**src/rtl/add_scheduler_pkg.sv**
```systemverilog
// Shared definitions for the two-requester nibble-serial add scheduler.
// Holds the FSM encoding, the nibble width and the requester count.
package add_scheduler_pkg;

  localparam int NIB_W = 4;
  localparam int N_REQ = 2;

  typedef enum logic [1:0] {
    ST_IDLE = 2'd0,
    ST_ADD  = 2'd1,
    ST_DONE = 2'd2
  } state_e;

  function automatic logic [N_REQ-1:0] onehot_req(input logic id);
    return id ? 2'b10 : 2'b01;
  endfunction

endpackage

```
**src/rtl/add_scheduler_rippleadder.sv**
```systemverilog
// Team 4-bit ripple-carry adder; the only adder logic in the scheduler.
// Pure combinational, carry rippling from bit 0 upward.
module rippleadder
  import add_scheduler_pkg::*;
(
  input  logic [NIB_W-1:0] a_i,
  input  logic [NIB_W-1:0] b_i,
  input  logic             cin_i,
  output logic [NIB_W-1:0] sum_o,
  output logic             cout_o
);

  logic [NIB_W:0] c;

  assign c[0] = cin_i;

  for (genvar i = 0; i < NIB_W; i++) begin : g_fa
    assign sum_o[i] = a_i[i] ^ b_i[i] ^ c[i];
    assign c[i+1]   = (a_i[i] & b_i[i]) | (c[i] & (a_i[i] ^ b_i[i]));
  end

  assign cout_o = c[NIB_W];

endmodule

```
**src/rtl/add_scheduler.sv**
```systemverilog
// Round-robin scheduler sharing one 4-bit adder between two requesters;
// each WIDTH-bit add runs serially, one nibble per cycle, LSB nibble first.
//
// state   | meaning
// IDLE    | waiting for a request; grants one requester combinationally
// ADD     | one nibble per cycle through the shared adder
// DONE    | result held on res_* until res_valid & res_ready
module add_scheduler
  import add_scheduler_pkg::*;
#(
  parameter int WIDTH = 16
) (
  input  logic             clk,
  input  logic             rst,
  input  logic [1:0]       req_valid,
  output logic [1:0]       req_ready,
  input  logic [WIDTH-1:0] a0,
  input  logic [WIDTH-1:0] b0,
  input  logic             cin0,
  input  logic [WIDTH-1:0] a1,
  input  logic [WIDTH-1:0] b1,
  input  logic             cin1,
  output logic             res_valid,
  input  logic             res_ready,
  output logic [WIDTH-1:0] res_sum,
  output logic             res_cout,
  output logic             res_id
);

  localparam int NIB   = WIDTH / NIB_W;
  localparam int IDX_W = (NIB > 1) ? $clog2(NIB) : 1;
  localparam logic [IDX_W-1:0] IDX_LAST = IDX_W'(NIB - 1);

  state_e           state_q;
  logic [IDX_W-1:0] idx_q;
  logic             carry_q;
  logic [WIDTH-1:0] a_q, b_q;
  logic [WIDTH-1:0] sum_q, sum_d;
  logic             id_q;
  logic             ptr_q;
  logic             res_valid_q;

  logic             grant_id;
  logic [NIB_W-1:0] a_nib, b_nib, add_sum;
  logic             add_cout;

  // Lone requester wins outright; the pointer only breaks ties.
  always_comb begin
    grant_id = 1'b0;
    if (req_valid == 2'b11) begin
      grant_id = ptr_q;
    end else if (!req_valid[0]) begin
      grant_id = 1'b1;
    end
  end

  // Gated by rst so a held request cannot show a grant while in reset.
  assign req_ready = (!rst && state_q == ST_IDLE && |req_valid) ?
                     onehot_req(grant_id) : '0;

  always_comb begin
    a_nib = '0;
    b_nib = '0;
    for (int i = 0; i < NIB; i++) begin
      if (idx_q == IDX_W'(i)) begin
        a_nib = a_q[i*NIB_W +: NIB_W];
        b_nib = b_q[i*NIB_W +: NIB_W];
      end
    end
  end

  always_comb begin
    sum_d = sum_q;
    for (int i = 0; i < NIB; i++) begin
      if (idx_q == IDX_W'(i)) begin
        sum_d[i*NIB_W +: NIB_W] = add_sum;
      end
    end
  end

  rippleadder u_adder (
    .a_i    (a_nib),
    .b_i    (b_nib),
    .cin_i  (carry_q),
    .sum_o  (add_sum),
    .cout_o (add_cout)
  );

  always_ff @(posedge clk or posedge rst) begin
    if (rst) begin
      state_q     <= ST_IDLE;
      idx_q       <= '0;
      carry_q     <= 1'b0;
      a_q         <= '0;
      b_q         <= '0;
      sum_q       <= '0;
      id_q        <= 1'b0;
      ptr_q       <= 1'b0;
      res_valid_q <= 1'b0;
    end else begin
      case (state_q)
        ST_IDLE: begin
          if (|req_valid) begin
            a_q     <= grant_id ? a1 : a0;
            b_q     <= grant_id ? b1 : b0;
            carry_q <= grant_id ? cin1 : cin0;
            id_q    <= grant_id;
            ptr_q   <= ~grant_id;
            idx_q   <= '0;
            state_q <= ST_ADD;
          end
        end
        ST_ADD: begin
          sum_q   <= sum_d;
          carry_q <= add_cout;
          idx_q   <= idx_q + IDX_W'(1);
          if (idx_q == IDX_LAST) begin
            state_q     <= ST_DONE;
            res_valid_q <= 1'b1;
          end
        end
        ST_DONE: begin
          if (res_ready) begin
            state_q     <= ST_IDLE;
            res_valid_q <= 1'b0;
          end
        end
        default: begin
          state_q     <= ST_IDLE;
          res_valid_q <= 1'b0;
        end
      endcase
    end
  end

  assign res_valid = res_valid_q;
  assign res_sum   = sum_q;
  assign res_cout  = carry_q;
  assign res_id    = id_q;

endmodule
```
**config.mk**
```make
export PLATFORM = ihp-sg13g2
export DESIGN_NAME = add_scheduler
export DESIGN_NICKNAME = d
export VERILOG_FILES = /design/src/rtl/add_scheduler_pkg.sv /design/src/rtl/add_scheduler_rippleadder.sv /design/src/rtl/add_scheduler.sv
export SDC_FILE = /design/constraint.sdc
export NUM_CORES = 1
export LEC_CHECK = 0
export BUFFER_PORTS_ARGS = -buffer_cell sg13g2_buf_2
export CELL_PAD_IN_SITES_DETAIL_PLACEMENT = 1
export CELL_PAD_IN_SITES_GLOBAL_PLACEMENT = 2
export CORE_UTILIZATION = 25
export CTS_CLUSTER_SIZE = 8
export DETAILED_ROUTE_END_ITERATION = 12
export PLACE_DENSITY = 0.66
export SETUP_SLACK_MARGIN = 0.3
export SYNTH_ARGS = -nofsm -noshare
export SYNTH_HDL_FRONTEND = slang
export SYNTH_SLANG_ARGS = --single-unit
```
**constraint.sdc**
```tcl
create_clock -name clk -period 4.7 [get_ports clk]
set_clock_uncertainty 0.15 [all_clocks]
set_input_delay 0.235 -clock clk [delete_from_list [all_inputs] [get_ports clk]]
set_output_delay 0.235 -clock clk [all_outputs]
set_load 0.01 [all_outputs]
```
* Yosys cells after proc, flatten, opt, wreduce, memory -nomap -nowiden
Cells that the tools add are included.
** Word-level totals
- Register bits :: 56
- Bits in latches :: 0
- Bits in writable memories :: 0
- ROM bits :: 0
- Input port bits :: 71
- Word-level logic and storage cells :: 85
- Memories :: 0
** Cells by class
- $add $sub $neg :: 1
- Multiply operators :: 0
- Div/mod/pow operators :: 0
- Order comparisons :: 0
- Eq/ne operators :: 9
- Shifts and indexed selects :: 0
- Multiplexer cells :: 26
- Bitwise operators :: 22
- Reductions and logical operators :: 15
** Operators by type and width (count)
- $mux W16 :: 2
- $mux W4 :: 8
- $mux W2 :: 6
- $reduce_and A2 Y1 :: 6
- $and A1 B1 Y1 :: 8
- $eq A2 B2 Y1 const B :: 4
- $xor A1 B1 Y1 :: 8
- $mux W1 :: 6
- $pmux W2 S3 :: 1
- $reduce_and A3 Y1 :: 2
- $eq A2 B1 Y1 const B :: 2
- $logic_not A2 Y1 :: 2
- $ne A2 B2 Y1 const B :: 2
- $or A1 B1 Y1 :: 4
- $pmux W2 S2 :: 1
- $pmux W1 S3 :: 1
- $add A2 B1 Y2 const B :: 1
- $logic_and A1 B1 Y1 :: 2
- $ne A2 B1 Y1 const B :: 1
- $not A1 Y1 :: 2
- $pmux W1 S2 :: 1
- $reduce_bool A2 Y1 :: 1
- $reduce_or A2 Y1 :: 1
- $logic_not A1 Y1 :: 1

* Longest topological paths before layout
Gate-level depths: netlist of the first run.
- Word-level depth :: 15
- Gate-level depth with buffers :: 8

* By module
A second synthesis of the first run with hierarchy kept.
** Second synthesis, totals
- Cell total of the unflattened synthesis :: 310
- Area, all modules :: 5835.1 µm²
** By module, submodules not included
- add_scheduler :: times used 1, cells an instance 288, area each 5593.8 µm²
- rippleadder :: times used 1, cells an instance 22, area each 241.3 µm²

* Worst setup path before layout of the first run
No wires, ideal clock.
- Kind :: input to output
- Start :: input port rst
- End :: output port req_ready[0]
- Arrival :: 1320 ps
- Data required time :: 4315 ps
- Slack :: 2995 ps
- Cell stages on the path :: 2
- Path buffers :: 0
- Path through :: inv_1 -> and2_1
** Between the ends
- Cells in the longest elaborated chain, start to end :: 4
** RTL lines
- from (decl) :: RTL line add_scheduler.sv:14 : input logic rst,
- $logic_not A1 Y1 (no line)
- $logic_and A1 B1 Y1 (2 in a row) :: RTL line add_scheduler.sv:58 : assign req_ready = (!rst && state_q == ST_IDLE && |req_valid) ?
- $mux W2 :: RTL line add_scheduler.sv:58
- to (decl) :: RTL line add_scheduler.sv:16 : output logic [1:0] req_ready,
Every way passes these cells.

* Final worst setup path of the first run
- Start :: register idx_q[0]
- End :: register sum_q[3] (netlist: res_sum[3])
** Between the ends
- Cells in the longest elaborated chain, start to end :: 13
** RTL lines
- from (decl) :: RTL line add_scheduler.sv:35 : logic [IDX_W-1:0] idx_q;
- from (signal assigned) :: RTL line add_scheduler.sv:116 : idx_q <= idx_q + IDX_W'(1);
- $logic_not A2 Y1 :: RTL line add_scheduler.sv:65, add_scheduler.sv:75
- $mux W4 (4 in a row) :: RTL line add_scheduler.sv:65 : if (idx_q == IDX_W'(i)) begin
- $xor A1 B1 Y1 :: RTL line add_scheduler_rippleadder.sv:19 : assign c[i+1] = (a_i[i] & b_i[i]) | (c[i] & (a_i[i] ^ b_i[i]));
- $and A1 B1 Y1 :: RTL line add_scheduler_rippleadder.sv:19
- $or A1 B1 Y1 :: RTL line add_scheduler_rippleadder.sv:19
- $and A1 B1 Y1 :: RTL line add_scheduler_rippleadder.sv:19
- $or A1 B1 Y1 :: RTL line add_scheduler_rippleadder.sv:19
- $and A1 B1 Y1 :: RTL line add_scheduler_rippleadder.sv:19
- $or A1 B1 Y1 :: RTL line add_scheduler_rippleadder.sv:19
- $xor A1 B1 Y1 :: RTL line add_scheduler_rippleadder.sv:18 : assign sum_o[i] = a_i[i] ^ b_i[i] ^ c[i];
- to (signal assigned) :: RTL line add_scheduler.sv:114 : sum_q <= sum_d;
- to (decl) :: RTL line add_scheduler.sv:38 : logic [WIDTH-1:0] sum_q, sum_d;
Parallel ways exist; a longest one is shown, timed or not.
A chain may end at the register's enable or synchronous reset.

==> flow_metrics.py, run 1 <==
metrics = {
    "power_and_ir_drop": {
        "clockPowerShare": 0.116,
        "power.combinational.fraction": 0.384,
        "total_switching_power_uw": 638,
        "ir_worst_vdd_uv": 4280,
        "power.leakage_nw": 858,
        "internal-power_mw": 1.53,
        "power.switching_fraction": 0.294,
        "power-per-cell-area_mw_per_mm2": 360,
        "power.sequential.fraction": 0.500,
    },
    "routing": {
        "route.vias.total": 2241,
        "drt_first_iter_violations": 64,
        "detailroute.wirelength.metal3_um": 5270,
        "metal4RoutedLength_um": 117,
        "route.detailed.drc": 0,
        "routedWlPerCell_um": 31.9,
        "route.detailed.vias_per_inst": 5.99,
        "wirelength_metal2_um": 6560,
        "routed_wl_um": 11900,
        "detail-route-antenna-nets": 0,
        "number_of_optimization_iterations_in_the_first_detailed_route_pass": 4,
    },
    "cts": {
        "post-cts-setup-buffers": 0,
        "cts.sinks": 56,
        "tritoncts.num_buffers": 9,
        "cts.root.buffer_cell": "buf_8",
        "cts-htree-levels": 3,
        "number_of_buffers_on_the_longest_clock_path": 2,
        "clkLatencyLatePin_ns": 0.18,
        "post_cts_resized": 0,
        "cts-hold-fix-buffers": 0,
        "path_clk_slew_ns": 0.03,
        "tritoncts": "built",
    },
    "finish": {
        "antenna_cells_inserted": 0,
        "drive_above_1_share": 0.278,
        "syn_to_final_growth_pct": 20.1,
        "finish.cell_count_without_fillers": 374,
        "finalNetCount": 447,
        "final_design_area_no_fill_mm2": 0.00603,
    },
    "timing": {
        "min_period_over_period": 0.443,
        "final.min_clock_period_ns": 2.08,
        "number_of_max_fanout_violations_in_the_final_report": 0,
        "worst_slew_margin_rel": 0.806,
        "worst-slew-pin-transition_ns": 0.487,
        "rsz0062_at_grt": "no",
        "fin_setup_tns_ns": 0,
        "slew_violations": 0,
        "hold_viol": 0,
        "fmaxAchievable_mhz": 480,
        "final-setup-viol-count": 0,
    },
    "global_routing": {
        "antenna_violations_before_repair": 0,
        "grt_remaining_overflow": 0,
        "grt_pass1_wl_um": 18200,
        "grt_max_degree": 9,
        "global_route_usage_over_all_layers": 0.0529,
        "grt_pass1_vias": 2623,
    },
    "critical_path": {
        "crit_path_max_fanout": 8,
        "worst_setup_path_endpoint": "res_sum[3]",
        "ff2ff_setup_slack_ns": 2.62,
        "critPathLaunchType": "register",
        "path_cells": "buf_1 -> mux4_1 -> a21oi_2 -> nor3_1 -> mux2_1 -> a221oi_1 -> a21oi_1",
        "ff2ff_path_depth": 7,
        "cp-end-kind": "register",
        "arrival_ns": 1.97,
        "worst_ep_required_time_ns": 4.58,
        "critical_path.startpoint": "idx_q[0]",
        "timing.setup.critical_path_class": "register to register",
        "timing.critical_path.slowest_stage_cell": "buf_1",
        "rr_endpoint": "res_sum[3]",
        "max_stage_delay_ns": 0.34,
        "timing.rr.start": "idx_q[0]",
    },
    "synth": {
        "yosysWarningCount": 1,
        "synth.largest_area_cell": "dfrbpq_1",
        "synth_compound_gate_area_share": 0.115,
        "main_combinational_cell_family_by_area_after_synthesis": "simple AND/OR/NAND/NOR gates",
        "post_synth_mux_area_share": 0.108,
        "post_synth_main_area_contributors": "dfrbpq_1 55%, nand2_1 11%, a22oi_1 7.8%",
        "ys_ff_latch": 56,
        "synthXorXnorAreaFrac": 0.0203,
        "syn_nets": 335,
        "basic_gate_share_of_the_synthesized_area_counting_and_or_nand_and_nor_cells": 0.161,
        "synthDominantCellAreaShare": 0.547,
        "ys_seq_area_frac": 0.547,
        "synthDistinctLibCells": 26,
        "post_synth_instance_area_mm2": 0.00502,
        "syn_avg_cell_area_um2": 19.0,
        "post_synth_inst_count": 264,
    },
    "placement": {
        "port_buffers": 91,
        "hpwl_um": 9910,
        "placedCellCount": 365,
        "placed_area_mm2": 0.00582,
        "routabilityCongestion": 0.526,
    },
    "run_status": {
        "run_status": "finished, final reports clean",
    },
    "floorplanning": {
        "chipWidth_um": 177,
        "placeableCoreArea_mm2": 0.0197,
        "die_area_mm2": 0.0312,
        "ios": 92,
        "row_count": 37,
        "die_h_um": 177,
        "well_tap_cell_count": 0,
        "initial_core_util": 0.254,
    },
    "worst_hold_path": {
        "min-delay-path-class": "input port to register",
    },
    "run": {
        "max_cap_violations": 0,
    },
}
==> state kept, by name (all words and copies together), names as in the netlist <==
name / cells
res_cout: 1
a_q: 16
idx_q: 2
b_q: 16
res_id: 1
ptr_q: 1
res_sum: 16
state_q: 2
res_valid: 1
==> metal layers <==
layer	global-route usage	part of all wire	vias up
Metal4	0.00102	0.0098	0
Metal1	-	-	1203
Metal5	0	0	-
Metal2	0.134	0.55	1021
Metal3	0.0825	0.44	17
==> power groups by stage <==
stage               logic, mW  clock network (mW)  registers [mW]
floorplan               0.640                   0            1.07
global placement        0.827                   0            1.10
detailed placement      0.851                   0            1.10
CTS                     0.853               0.258            1.09
global route            0.940               0.274            1.11
finish                  0.834               0.251            1.09
==> cells in the final DEF (no fill, tap or decap), drive strengths merged <==
cell / instances
a21o: 2
mux4: 8
buf: 125
inv: 7
nor3: 4
a21oi: 6
a22oi: 36
nor2b: 2
and2: 6
or3: 1
mux2: 13
nand3b: 1
xnor2: 5
nor2: 12
nand2b: 3
a221oi: 2
o21ai: 8
or2: 2
xor2: 2
dfrbpq: 56
nand2: 73
==> synth_stat cells <==
| cell | instances |
|---|---|
| nand2_1 | 73 |
| dfrbpq_1 | 56 |
| a22oi_1 | 36 |
| mux2_1 | 13 |
| buf_1 | 11 |
| nor2_1 | 9 |
| mux4_1 | 8 |
| o21ai_1 | 8 |
| inv_1 | 7 |
| and2_1 | 6 |
| a21oi_1 | 5 |
| xnor2_1 | 5 |
| nor3_1 | 4 |
| nand2b_1 | 3 |
| nor2_2 | 3 |
| a21o_1 | 2 |
| a221oi_1 | 2 |
| buf_16 | 2 |
| nor2b_1 | 2 |
| or2_1 | 2 |
| xor2_1 | 2 |
| a21oi_2 | 1 |
| buf_4 | 1 |
| buf_8 | 1 |
| nand3b_1 | 1 |
| or3_1 | 1 |
==> per-stage QoR <==
step | util | hold slack, ns | power, mW | setup slack, ns
finish | 0.305 | 0.0689 | 2.17 | 2.62
global route | 0.305 | 0.0559 | 2.33 | 2.48
CTS | 0.305 | 0.0547 | 2.20 | 2.62
detailed placement | 0.295 | 0.135 | 1.95 | 2.62
global placement | 0.295 | 0.131 | 1.93 | 2.67
floorplan | - | 0.138 | 1.71 | 3.00
==> critical path, delay by kind of cell, from the launching register on <==
kind	cells	cell delay (ns)
flip-flops	1	0.26
AO/OA/AOI/OAI	3	0.51
multiplexers	2	0.52
AND/OR/NAND/NOR	1	0.16
buffers and inverters	1	0.34
==> final cells by class <==
type / instances / area, µm²
inverters: 7 / 38.1
repair buffers: 116 / 1010
clock buffers: 9 / 212
multi-input cells: 186 / 2030
flip-flops and latches: 56 / 2740
fillers: 1423 / 13700
==> worst min path at each step <==
stage                      startpoint           to  slack (ns)  cells after the start
final                          b1[10]      b_q[10]        0.07                      3
after global routing           b1[10]      b_q[10]        0.06                      3
after CTS                      b1[10]      b_q[10]        0.05                      3
after detailed placement  res_sum[15]  res_sum[15]        0.14                      2
after global placement         res_id       res_id        0.13                      2
after floorplan           res_sum[11]  res_sum[11]        0.14                      2
==> cells by family (layout without fill, tap and decap cells) <==
family / after synthesis / after routing
buf+inv: 22 / 132
mux: 21 / 21
simple gates: 104 / 104
flops: 56 / 56
compound gates: 54 / 54
xor+xnor: 7 / 7
(Power assumes the default switching activity.)
==> inputs of run 2 (changes only) <==
Clock period 4.7 ns to 2 ns, I/O delays scaled along.
==> run 2 against run 1 <==
  * Core utilization is 6.1 points higher
  * Sequential share of layout area fell by 7.5 points
  * Register-to-register slack worse by 2.3 ns
  * Routed wire length up 7.1%
  * Global-route usage increased by 0.30 points
  * Critical path type unchanged
==> flow_metrics.py, run 2 (synthesis gave the netlist of run 1 again) <==
metrics = {
    "floorplanning": {
        "well_tap_cell_count": 0,
        "ios": 92,
        "chipWidth_um": 177,
        "die_h_um": 177,
        "die_area_mm2": 0.0312,
        "placeableCoreArea_mm2": 0.0197,
        "initial_core_util": 0.254,
        "row_count": 37,
    },
    "worst_hold_path": {
        "min-delay-path-class": "input port to async pin",
    },
    "timing": {
        "post-route-worst-setup-slack_ns": 0.359,
        "fin_setup_tns_ns": 0,
        "fmaxAchievable_mhz": 609,
        "worst-slew-pin-transition_ns": 0.300,
        "slew_violations": 0,
        "final-setup-viol-count": 0,
        "final.hold.worst_slack_ns": 0.0809,
        "worst_slew_margin_rel": 0.880,
        "min_period_over_period": 0.820,
        "rsz0062_at_grt": "yes",
        "final.min_clock_period_ns": 1.64,
        "number_of_max_fanout_violations_in_the_final_report": 0,
        "hold_viol": 0,
    },
    "cts": {
        "cts.root.buffer_cell": "buf_8",
        "cts-htree-levels": 3,
        "number_of_buffers_on_the_longest_clock_path": 2,
        "cts.sinks": 56,
        "path_clk_slew_ns": 0.03,
        "tritoncts": "built",
        "clkLatencyLatePin_ns": 0.18,
        "tritoncts.num_buffers": 9,
    },
    "routing": {
        "number_of_optimization_iterations_in_the_first_detailed_route_pass": 4,
        "drt_first_iter_violations": 91,
        "detail-route-antenna-nets": 0,
        "route.vias.total": 2472,
        "route.detailed.vias_per_inst": 5.51,
        "detailroute.wirelength.metal3_um": 5400,
        "route.detailed.drc": 0,
        "routed_wl_um": 12800,
        "routedWlPerCell_um": 28.5,
        "metal4RoutedLength_um": 36,
        "wirelength_metal2_um": 7360,
    },
    "power_and_ir_drop": {
        "ir_worst_vdd_uv": 13000,
        "finalPower_mw": 5.36,
        "power.leakage_nw": 800,
        "internal-power_mw": 3.81,
        "power.combinational.fraction": 0.413,
        "power-per-cell-area_mw_per_mm2": 741,
        "clockPowerShare": 0.107,
        "total_switching_power_mw": 1.56,
        "power.switching_fraction": 0.290,
        "power.sequential.fraction": 0.480,
    },
    "finish": {
        "multi_input_area_mm2": 0.00204,
        "syn_to_final_growth_pct": 44.1,
        "layout_common_cells": "97 x buf_2, 72 x nand2_1, 65 x dlygate4sd3_1",
        "antenna_cells_inserted": 0,
        "layout.cells.most_common": "buf_2",
        "filler_cell_count": 1370,
        "finalNetCount": 522,
        "regArea_mm2": 0.00275,
        "finish.cell_count_without_fillers": 449,
        "drive_above_1_share": 0.265,
    },
    "critical_path": {
        "arrival_ns": 1.53,
        "ff2ff_setup_slack_ns": 0.36,
        "cp-end-kind": "register",
        "crit_path_max_fanout": 6,
        "timing.setup.critical_path_class": "register to register",
        "worst_ep_required_time_ns": 1.89,
        "critPathLaunchType": "register",
    },
    "placement": {
        "hpwl_um": 10000,
        "placedCellCount": 372,
        "placement.setup.worst_slack_ns": 0.186,
        "port_buffers": 91,
        "routabilityCongestion": 0.526,
    },
    "global_routing": {
        "grt_pass1_wl_um": 19300,
        "global_route_usage_over_all_layers": 0.0560,
        "grt_max_degree": 9,
        "antenna_violations_before_repair": 0,
        "grt_remaining_overflow": 0,
        "grt_pass1_vias": 2885,
    },
    "run_status": {
        "run_status": "finished, final reports clean",
    },
    "run": {
        "max_cap_violations": 0,
    },
}
==> run 2: cell type report <==
class                      count  share of cell area
sequential                    56               0.380
timing repair buffer         191               0.303
multi-input combinational    186               0.283
clock buffer                   9              0.0293
inverter                       7             0.00527
==> run 2: layer usage <==
metal   GRT usage  part of all wire  vias to the layer above
Metal1          -                 -                     1358
Metal2      0.146              0.58                     1104
Metal3     0.0845              0.42                       10
Metal4          0            0.0028                        0
Metal5          0                 0                        -
==> run 2: through the flow <==
step | instance area (µm²) | util
3_5_place_dp | 5890 | 0.298
4_1_cts | 7190 | 0.364
6_report | 7230 | 0.367
2_1_floorplan | 5020 | -
5_1_grt | 7230 | 0.367
3_3_place_gp | 5890 | 0.298
==> run 2: timing repair <==
| action | 4_1_cts | 5_1_grt |
|---|---|---|
| setup buffers | 1 | 2 |
| endpoints found under the hold margin | 34 | 0 |
| resized for setup | 3 | 10 |
| pin swaps | 1 | 1 |
| endpoints found under the setup margin | 4 | 8 |
| hold buffers | 65 | 0 |
==> run 2: final timing paths <==
check	from	end	depth (start not counted)
worst max register to register	idx_q[1]	res_sum[7]	9
max in group asynchronous	rst	res_sum[4]	4
worst min-delay path	rst	a_q[14]	2
worst max-delay path	idx_q[1]	res_sum[7]	9
min in group clk	req_valid[1]	state_q[0]	4
worst min register to register	res_id	res_id	2
==> run 2: power groups by stage <==
stage | clock (mW) | combinational (mW) | sequential [mW]
floorplan | 0 | 1.50 | 2.51
global placement | 0 | 1.95 | 2.60
detailed placement | 0 | 2.00 | 2.59
CTS | 0.590 | 2.18 | 2.58
global route | 0.633 | 2.46 | 2.63
finish | 0.575 | 2.21 | 2.57
==> run 2: worst max-delay path: stages (launching register included) <==
cell and delay (ns):
dfrbpq_2 0.23, buf_4 0.14, buf_1 0.13, mux4_1 0.20, nor2_2 0.12, nor2_1 0.07, mux2_1 0.12, a221oi_1 0.15
buf_2 0.13, a21oi_1 0.06
==> inputs of run 3 (changes only) <==
Clock period 2 ns to 1.55 ns, I/O delays scaled along.
==> run 3 against run 2 <==
  * Routed wire length grew 3.3%
  * Cell count grew 6.9%
  * Core utilization is 2.1 points higher
  * Highest routed layer unchanged
  * Largest cell class unchanged
  * Global-route usage is 0.17 points higher
  * Worst setup slack worse by 0.34 ns
  * Critical path depth down 1
  * Register-to-register slack got worse by 0.34 ns
==> flow_metrics.py, run 3 (synthesis gave the netlist of run 1 again) <==
metrics = {
    "run_status": {
        "run_status": "finished, final reports clean",
    },
    "finish": {
        "drive_above_1_share": 0.315,
        "layout.cells.most_common": "buf_2",
        "finalNetCount": 546,
        "antenna_cells_inserted": 0,
        "finish.cell_count_without_fillers": 480,
        "layout_common_cells": "108 x buf_2, 69 x nand2_1, 65 x dlygate4sd3_1",
        "syn_to_final_growth_pct": 52.4,
        "filler_cell_count": 1371,
    },
    "critical_path": {
        "ff2ff_setup_slack_ns": 0.02,
        "crit_path_max_fanout": 7,
        "timing.rr.start": "idx_q[0]",
        "timing.setup.critical_path_class": "register to register",
        "critPathLaunchType": "register",
        "cp-end-kind": "register",
        "arrival_ns": 1.43,
        "critical_path.startpoint": "idx_q[0]",
        "worst_ep_required_time_ns": 1.45,
    },
    "routing": {
        "metal4RoutedLength_um": 53,
        "detail-route-antenna-nets": 0,
        "wirelength_metal2_um": 7760,
        "routedWlPerCell_um": 27.5,
        "route.vias.total": 2595,
        "route.detailed.drc": 0,
        "routed_wl_um": 13200,
        "drt_first_iter_violations": 113,
        "number_of_optimization_iterations_in_the_first_detailed_route_pass": 4,
        "detailroute.wirelength.metal3_um": 5400,
        "route.detailed.vias_per_inst": 5.41,
    },
    "power_and_ir_drop": {
        "power.leakage_nw": 777,
        "power-per-cell-area_mw_per_mm2": 963,
        "ir_worst_vdd_uv": 12900,
        "finalPower_mw": 7.37,
    },
    "floorplanning": {
        "chipWidth_um": 177,
        "placeableCoreArea_mm2": 0.0197,
        "die_area_mm2": 0.0312,
        "die_h_um": 177,
        "initial_core_util": 0.254,
        "row_count": 37,
        "well_tap_cell_count": 0,
        "ios": 92,
    },
    "cts": {
        "cts-htree-levels": 3,
        "clkLatencyLatePin_ns": 0.18,
        "path_clk_slew_ns": 0.03,
        "cts.sinks": 56,
        "number_of_buffers_on_the_longest_clock_path": 2,
        "tritoncts.num_buffers": 9,
        "tritoncts": "built",
        "cts.root.buffer_cell": "buf_8",
    },
    "timing": {
        "fin_setup_tns_ns": 0,
        "number_of_max_fanout_violations_in_the_final_report": 0,
        "worst_slew_margin_rel": 0.873,
        "rsz0062_at_grt": "yes",
        "hold_viol": 0,
        "fmaxAchievable_mhz": 653,
        "worst-slew-pin-transition_ns": 0.318,
        "post-route-worst-setup-slack_ns": 0.0197,
        "slew_violations": 0,
        "final.min_clock_period_ns": 1.53,
        "min_period_over_period": 0.987,
        "final-setup-viol-count": 0,
    },
    "global_routing": {
        "global_route_usage_over_all_layers": 0.0576,
        "grt_pass1_vias": 2909,
        "grt_pass1_wl_um": 20000,
        "antenna_violations_before_repair": 0,
        "grt_max_degree": 9,
        "grt_remaining_overflow": 0,
    },
    "placement": {
        "placement.setup.worst_slack_ns": -0.144,
        "hpwl_um": 10100,
        "routabilityCongestion": 0.517,
        "placedCellCount": 376,
        "port_buffers": 91,
    },
    "run": {
        "max_cap_violations": 0,
    },
    "worst_hold_path": {
        "min-delay-path-class": "input port to async pin",
    },
}
[run 3: cell types whose count changed in the layout (fill, tap and decap cells not counted), moves of 6 or more]
cell	delta
buf_2	+11
buf_1	+8
buf_4	+6
buf_8	+6
[run 3: path summary, 6_finish.rpt]
check | end | cells after the start
max | res_sum[7] | 8
min | state_q[1] | 2
max reg2reg | res_sum[7] | 8
min reg2reg | res_id | 2
max in group asynchronous | res_sum[13] | 4
min in group clk | state_q[0] | 4
[run 3: cell type report]
class,count,area (µm²),area share
inverter,7,39.9,0.00522
clock buffer,16,263,0.0344
timing repair buffer,215,2530,0.330
multi-input combinational,186,2070,0.270
sequential,56,2750,0.360
[run 3: critical path: stages (launching register included)]
cell and delay (ns):
dfrbpq_2 0.28, buf_8 0.12, mux4_1 0.27, nor2_2 0.10, nor2_1 0.05, mux2_1 0.12, a221oi_1 0.12, buf_2 0.13
a21oi_1 0.06
[run 3: power breakdown]
| group | internal (mW) | total [mW] | switching, mW |
|---|---|---|---|
| clock network | 0.478 | 0.820 | 0.341 |
| logic | 1.75 | 3.20 | 1.45 |
| registers | 3.00 | 3.34 | 0.339 |
[run 3: repair_timing]
item	CTS	global route
hold buffers	65	0
gates cloned	0	0
pin swaps	6	4
gates resized for setup	23	24
endpoints found under the setup margin	51	51
hold endpoints to repair	34	0
setup buffers	18	5
[run 3: per-layer routing]
metal	part of all wire	vias up	track usage
Metal1	-	1409	-
Metal5	0	-	0
Metal4	0.0040	0	0
Metal2	0.59	1168	0.151
Metal3	0.41	18	0.0868
[run 3: through the flow]
step	util	hold slack (ns)	instance area, µm²
2_1_floorplan	-	0.0210	5030
3_3_place_gp	0.301	0.0930	5930
3_5_place_dp	0.301	0.0953	5940
4_1_cts	0.380	0.0308	7490
5_1_grt	0.388	0.0320	7650
6_report	0.388	0.0268	7650
